==> config.mk <==
export PLATFORM = ihp-sg13g2
export DESIGN_NAME = aliens_io_regs
export DESIGN_NICKNAME = d
export VERILOG_FILES = /design/src/rtl/aliens_io_regs.sv
export SDC_FILE = /design/constraint.sdc
export NUM_CORES = 1
export LEC_CHECK = 0
export BUFFER_PORTS_ARGS = -buffer_cell sg13g2_buf_2
export CAP_MARGIN = 15
export CELL_PAD_IN_SITES_DETAIL_PLACEMENT = 1
export CELL_PAD_IN_SITES_GLOBAL_PLACEMENT = 1
export CORE_MARGIN = 20
export CORE_UTILIZATION = 46
export CTS_CLUSTER_DIAMETER = 30
export DETAILED_ROUTE_END_ITERATION = 8
export PLACE_DENSITY_LB_ADDON = 0.2
export SLEW_MARGIN = 20
export SYNTH_ARGS = -nofsm -noshare
export SYNTH_HDL_FRONTEND = slang
export SYNTH_SLANG_ARGS = --single-unit
==> constraint.sdc <==
create_clock -name clk -period 1.45 [get_ports clk]
set_input_delay 0.29 -clock clk [delete_from_list [all_inputs] [get_ports clk]]
set_output_delay 0.29 -clock clk [all_outputs]
set_load 0.02 [all_outputs]
==> src/rtl/aliens_io_regs.sv <==
// I/O register block behind the k053327 decode PAL: control/coin/sound write
// registers, registered input read mux, sound IRQ handshake and watchdog.
module aliens_io_regs #(
  parameter logic [23:0] WDT_MAX    = 24'd3000000,
  parameter logic [15:0] COIN_PULSE = 16'd50000
) (
  input  logic       clk,
  input  logic       rst_n,
  input  logic       iocs_n,
  input  logic       rw,
  input  logic [2:0] addr,
  input  logic [7:0] din,
  output logic [7:0] dout,
  input  logic [7:0] p1,
  input  logic [7:0] p2,
  input  logic [7:0] dsw1,
  input  logic [7:0] dsw2,
  input  logic [3:0] dsw3,
  output logic [7:0] ctrl,
  output logic [1:0] coin_ctr,
  output logic [7:0] snd_cmd,
  output logic       snd_irq,
  input  logic       snd_ack,
  output logic       wdt_rst
);

  typedef enum logic {C_IDLE, C_PULSE} coin_state_t;

  logic        cs_q;
  logic        ev, wr_ev, rd_ev, kick;
  logic        rd_vld_p1;
  logic [2:0]  rd_addr_p1;
  logic [7:0]  rd_data;
  logic [1:0]  req, req_prev;
  logic [23:0] wdt_cnt;

  coin_state_t cstate     [2];
  coin_state_t cstate_nxt [2];
  logic [15:0] ccnt       [2];
  logic [15:0] ccnt_nxt   [2];

  // One event per low period of iocs_n; cs_q resets low so a strobe already
  // held low when reset releases never fires.
  assign ev    = ~iocs_n & cs_q;
  assign wr_ev = ev & ~rw;
  assign rd_ev = ev & rw;
  assign kick  = wr_ev & (addr == 3'd1);

  always_comb begin
    rd_data = 8'hFF;
    case (rd_addr_p1)
      3'd0:    rd_data = {4'hF, dsw3};
      3'd1:    rd_data = p1;
      3'd2:    rd_data = p2;
      3'd3:    rd_data = dsw2;
      3'd4:    rd_data = dsw1;
      default: rd_data = 8'hFF;
    endcase
  end

  // Stage p0: access decode; stage p1: read data load
  always_ff @(posedge clk or negedge rst_n) begin
    if (!rst_n) begin
      cs_q       <= 1'b0;
      rd_vld_p1  <= 1'b0;
      rd_addr_p1 <= 3'd0;
      dout       <= 8'h00;
      ctrl       <= 8'h00;
      req        <= 2'b00;
      req_prev   <= 2'b00;
      snd_cmd    <= 8'h00;
      snd_irq    <= 1'b0;
      wdt_cnt    <= 24'd0;
      wdt_rst    <= 1'b0;
    end else begin
      cs_q      <= iocs_n;
      rd_vld_p1 <= rd_ev;
      if (rd_ev) rd_addr_p1 <= addr;
      if (rd_vld_p1) dout <= rd_data;

      req_prev <= req;
      if (wr_ev && addr == 3'd0) ctrl <= din;
      if (kick) req <= din[1:0];

      // A new command outranks an acknowledge arriving in the same cycle.
      if (wr_ev && addr == 3'd4) begin
        snd_cmd <= din;
        snd_irq <= 1'b1;
      end else if (snd_ack) begin
        snd_irq <= 1'b0;
      end

      if (kick) begin
        wdt_cnt <= 24'd0;
        wdt_rst <= 1'b0;
      end else if (wdt_cnt == WDT_MAX - 24'd1) begin
        wdt_cnt <= 24'd0;
        wdt_rst <= 1'b1;
      end else begin
        wdt_cnt <= wdt_cnt + 24'd1;
        wdt_rst <= 1'b0;
      end
    end
  end

  always_ff @(posedge clk or negedge rst_n) begin
    if (!rst_n) begin
      for (int n = 0; n < 2; n++) begin
        cstate[n] <= C_IDLE;
        ccnt[n]   <= 16'd0;
      end
    end else begin
      for (int n = 0; n < 2; n++) begin
        cstate[n] <= cstate_nxt[n];
        ccnt[n]   <= ccnt_nxt[n];
      end
    end
  end

  // Coin pulse stretches to COIN_PULSE cycles, or longer while request holds.
  always_comb begin
    coin_ctr = 2'b00;
    for (int n = 0; n < 2; n++) begin
      cstate_nxt[n] = cstate[n];
      ccnt_nxt[n]   = ccnt[n];
      case (cstate[n])
        C_IDLE: begin
          if (req[n] && !req_prev[n]) begin
            cstate_nxt[n] = C_PULSE;
            ccnt_nxt[n]   = COIN_PULSE - 16'd1;
          end
        end
        C_PULSE: begin
          coin_ctr[n] = 1'b1;
          if (ccnt[n] != 16'd0) ccnt_nxt[n] = ccnt[n] - 16'd1;
          else if (!req[n])     cstate_nxt[n] = C_IDLE;
        end
        default: cstate_nxt[n] = C_IDLE;
      endcase
    end
  end

endmodule

== Yosys cells after proc, flatten, opt, wreduce, memory -nomap -nowiden ==
Cells that the tools add are included.
Storage, ports and cells
  output and inout port bits: 28
  bits in registers: 93
  logic and storage cells: 73
  bits of input ports: 52
Operators by class
  $add $sub $neg: 3
  bitwise gates (word level): 8
  reduce and logical (&&, ||, !) cells: 13
  mux-type cells: 23
  equality and inequality tests: 11
Operators with widths (number)
  16-bit 2-to-1 mux: 4
  16-bit one-hot mux with 2 select lines: 2
  24-bit 2-to-1 mux: 2
  8-bit one-hot mux with 5 select lines: 1
  16-bit nonzero test: 2
  16-bit by 1-bit subtractor with 16-bit output, second input constant: 2
  24-bit by 1-bit adder with 24-bit output, second input constant: 1
  24-bit by 22-bit equality test with 1-bit output, second input constant: 1
  1-bit 2-to-1 mux: 12
  3-bit by 1-bit equality test with 1-bit output, second input constant: 2
  3-bit by 2-bit equality test with 1-bit output, second input constant: 2
  3-bit equality test, second input constant: 2
  3-bit logical NOT: 2
  1-bit AND: 4
  1-bit logical AND: 4
  2-bit by 1-bit != test with 1-bit output, second input constant: 2
  2-bit != test, second input constant: 2
  1-bit NOT: 4
  1-bit one-hot mux with 2 select lines: 2
  2-bit AND reduction: 2
  1-bit logical NOT: 2
  2-bit nonzero test: 1

== Longest topological paths before layout ==
  depth after elaboration: 5
  gate-level depth with buffers: 8
  depth with buffers taken out: 5

== Least setup slack after synthesis ==
Ideal clock, no wire load.
  path type: register to register
  from: register wdt_cnt[0]
  to: register wdt_cnt[19]
  required time: 1330 ps
  library setup time: 120 ps
  clock period less this slack: 1168 ps
  slack: 282 ps
  arrival: 1048 ps
  cell stages (with the launch flop): 7
  buffers on the path: 1
  cells stage by stage: dfrbpq_1 > buf_8 > nand4_1 > nor4_2 > nand4_1 > xor2_1 > nor2_2
Between the ends
  cells in the longest elaborated chain, start to end: 3
  elaborated cells between the ends (all ways): 4
  classes of those cells: 1 x add/sub; 1 x eq/ne; 2 x mux
RTL lines
  start: declaration: RTL line 35  | logic [23:0] wdt_cnt;
  start signal: assignment: RTL line 100  | wdt_cnt <= wdt_cnt + 24'd1;
  24-bit by 1-bit adder with 24-bit output / 24-bit by 22-bit equality test with 1-bit output (equally long branches): RTL line 100, 96
  24-bit 2-to-1 mux (*): RTL line 96  | end else if (wdt_cnt == WDT_MAX - 24'd1) begin
  24-bit 2-to-1 mux (*): RTL line 93  | if (kick) begin
Mark *: on every way between the ends. The rest lies on a longest branch, timed or not.
A chain may end at the register's enable or synchronous reset.

== Worst setup path in the final report ==
  from: register wdt_cnt[0]
  to: register wdt_cnt[9]
The elaborated chain is that of the path after synthesis.

==> summary.txt <==
Timing
  • Max Fclk: 0.743 GHz
  • Pins over their fanout limit: 1
  • Hold Fails Final Rpt: 0
  • Worst slew pin tran: 0.289 ns
  • Worst slew margin: 0.885
  • Setup_tns: 0 ns
  • Final setup vio count: 0
  • Slew Limit Fails: 0
  • Final min period: roughly 1.3 ns
  • Skew final: 0.00452 ns
  • Crit share post-route: 0.928
  • RSZ-0062 raised after global routing: false

Yosys
  • Mapped Cells: 465
  • Yosys cell types: 36
  • Syn_nets: 517
  • Sequential fraction of the synthesis area: 0.541
  • Synth Cell Area: 8430 µm²
  • #FFs+latches synth: 93
  • Top FF cell, synth: dfrbpq_1
  • Synth Warn #: 1
  • Mean Syn Cell Area: 18.1 µm²

Detailed routing
  • Detail Route Antenna Nets: 0
  • Via count: 3,579
  • DR WL/cell: 27.7 µm
  • Initial DRC Count: 148
  • Drc violations: 0
  • Final wirelength: 16.2 mm
  • DR vias/cell: 6.12
  • TritonRoute pass-1 iters: 4

Clock tree
  • Cts hold-fix bufs: 0
  • CTS tree: built
  • CTS Sinks: 93
  • Max Root-Sink Buffers: 2
  • Clock Pin Slew Worst Setup and Hold Paths: approximately 0.03 ns
  • Max H-tree Level: 4
  • Root buf cell: buf_4
  • Clock Latency Late Sink: ~0.34 ns
  • Total CTS buffers: 17

Die
  • # IOs: 80
  • Core box area: ~18,000 µm²
  • Chip width: 175 µm
  • Die height: ~180 µm
  • Initial Util: 0.472
  • FP Rows: 35
  • Tapcell Cnt: 0
  • Die Footprint: 30,700 µm²

Power
  • Peak VDD IR: approximately 9.7 mV
  • Clock share of power: 0.226
  • LEAKAGE: about 0.5 µW
  • Logic gate share of total power: 0.130
  • Internal power: 5170 µW
  • Psw: 1280 µW
  • Sw frac: 0.198
  • Cell Pwr Density: 668 nW/µm²
  • Seq pwr share: 0.643

Hold path
  • Hold WC Path Type: in2reg

Worst setup path
  • Worst-path fanout max: 7
  • Crit path capture type: flip-flop
  • Crit path kind: reg2reg
  • Arrival time at the worst endpoint: 1.57 ns
  • Crit start category: flip-flop
  • Req. time, crit path: 1.67 ns

Place
  • Final HPWL DP: ~13 mm
  • GPL Wtd Cong: 0.563
  • IO Port Bufs: 79

Global routing
  • Overflow after GRT: 0
  • Gr usage total: 0.0737
  • Initial antenna violation count: 0
  • First-pass GRT wire length: 26.2 mm
  • Largest net degree at the start of global routing: 17
  • Vias in the first global route: between 3,000 and 4,000

Cells and area
  • Layout Nets: approximately 640
  • Final-layout fill cell count: 1,175
  • Antenna cells: 0
  • Final Util: 0.541
  • Syn-to-layout area delta: 14.5%
  • Share of cells above drive strength 1: 0.198

Status
  • Status: complete, but fails checks
  • Failing checks: max-fanout violations

Flow run
  • Maximum Capacitance Violations: 0
-- critical path, stage by stage, from the launching register on --
cell      delay (ns)
dfrbpq_1        0.24
and4_1          0.25
nand3_1         0.15
nor4_1          0.25
or2_2           0.17
buf_2           0.12
nor2_1          0.05
-- metrics by stage --
stage	cell area, µm²	power (µW)	instances	setup slack [ns]	hold slack (ns)
2_1_floorplan	8430	4680	465	0.282	0.193
3_3_place_gp	9220	4990	563	0.148	0.196
3_5_place_dp	9220	5030	563	0.0804	0.199
4_1_cts	9630	6510	583	0.0605	0.0269
5_1_grt	9650	6710	585	0.00246	0.0191
6_report	9650	6450	585	0.104	0.0490
-- registers in the layout (all words and copies together), names as in the netlist --
name	cells
ctrl	8
cs_q	1
req_prev	2
rd_addr_p1	3
req	2
wdt_rst	1
wdt_cnt	24
snd_cmd	8
rd_vld_p1	1
snd_irq	1
cstate	2
ccnt	32
dout	8
-- worst paths after layout --
kind                            slack [ns]                     to                 start  cells past startpoint
worst max register to register        0.10   wdt_cnt[9]$_DFF_PN0_  wdt_cnt[0]$_DFF_PN0_                      6
min in group asynchronous             0.20   wdt_cnt[4]$_DFF_PN0_                 rst_n                      1
max in group asynchronous             0.79    dout[0]$_DFFE_PN0P_                 rst_n                      3
worst max-delay path                  0.10   wdt_cnt[9]$_DFF_PN0_  wdt_cnt[0]$_DFF_PN0_                      6
worst min-delay path                  0.05         cs_q$_DFF_PN0_                iocs_n                      1
worst min register to register        0.21  req_prev[1]$_DFF_PN0_    req[1]$_DFFE_PN0P_                      0
-- Yosys cell counts, types with 5 or more instances --
library cell,count,area (µm²)
xor2_1,15,218
nor3_1,12,109
a21oi_1,15,136
xnor2_1,12,174
buf_2,5,45.4
mux2_1,33,599
and2_1,7,63.5
o21ai_1,30,272
buf_1,14,102
dfrbpq_1,93,4560
nor2_1,62,450
and4_1,6,87.1
or3_1,5,63.5
nand3_1,21,191
nand2b_1,13,118
or2_1,8,72.6
nand2_1,27,196
nand4_1,12,131
a22oi_1,10,108
inv_1,23,125
nor4_1,7,76.2
nor2b_1,6,54.4
-- power by group through the flow --
stage | combinational [µW] | sequential [µW] | clock, µW
after global placement | 818 | 4170 | 0
after floorplan | 513 | 4170 | 0
after global routing | 936 | 4190 | 1590
after CTS | 852 | 4150 | 1510
final | 841 | 4150 | 1460
after detailed placement | 851 | 4180 | 0
-- placed cells by master (no fill, tap or decap), types with 13 or more instances in the layout --
cell / Yosys / final
mux2_1: 33 / 33
nand3_1: 21 / 21
xor2_1: 15 / 15
buf_8: 4 / 18
buf_2: 5 / 88
nor2_1: 62 / 62
dfrbpq_1: 93 / 93
a21oi_1: 15 / 15
inv_1: 23 / 26
nand2b_1: 13 / 13
nand2_1: 27 / 27
o21ai_1: 30 / 30
buf_1: 14 / 37
-- cells by family (layout without fill, tap and decap cells) --
group	after synthesis	after routing	share of synthesized area
compound gates	60	60	0.0695
buf+inv	50	170	0.0504
xor+xnor	27	27	0.0465
flops	93	93	0.541
simple gates	201	201	0.217
mux	34	34	0.0756
-- timing repair --
| item | CTS | global route |
|---|---|---|
| resized for setup | 0 | 1 |
| setup endpoints to repair | 0 | 4 |
| setup buffers | 0 | 2 |
-- layer usage --
metal	wire length, µm	vias to the layer above	GRT usage
Metal1	-	1912	-
Metal2	9140	1632	0.194
Metal3	6870	35	0.110
Metal4	199	0	0.000442
Metal5	0	-	0
-- final cells by class --
cell class	count	area, µm²	share of cell area
flip-flops and latches	93	4560	0.472
multi-input cells	322	3450	0.357
repair buffers	127	1110	0.115
clock buffers	17	392	0.0406
inverters	23	125	0.0130
clock inverters	3	16.3	0.00169
No activity file was read; power rests on OpenSTA's default activity.
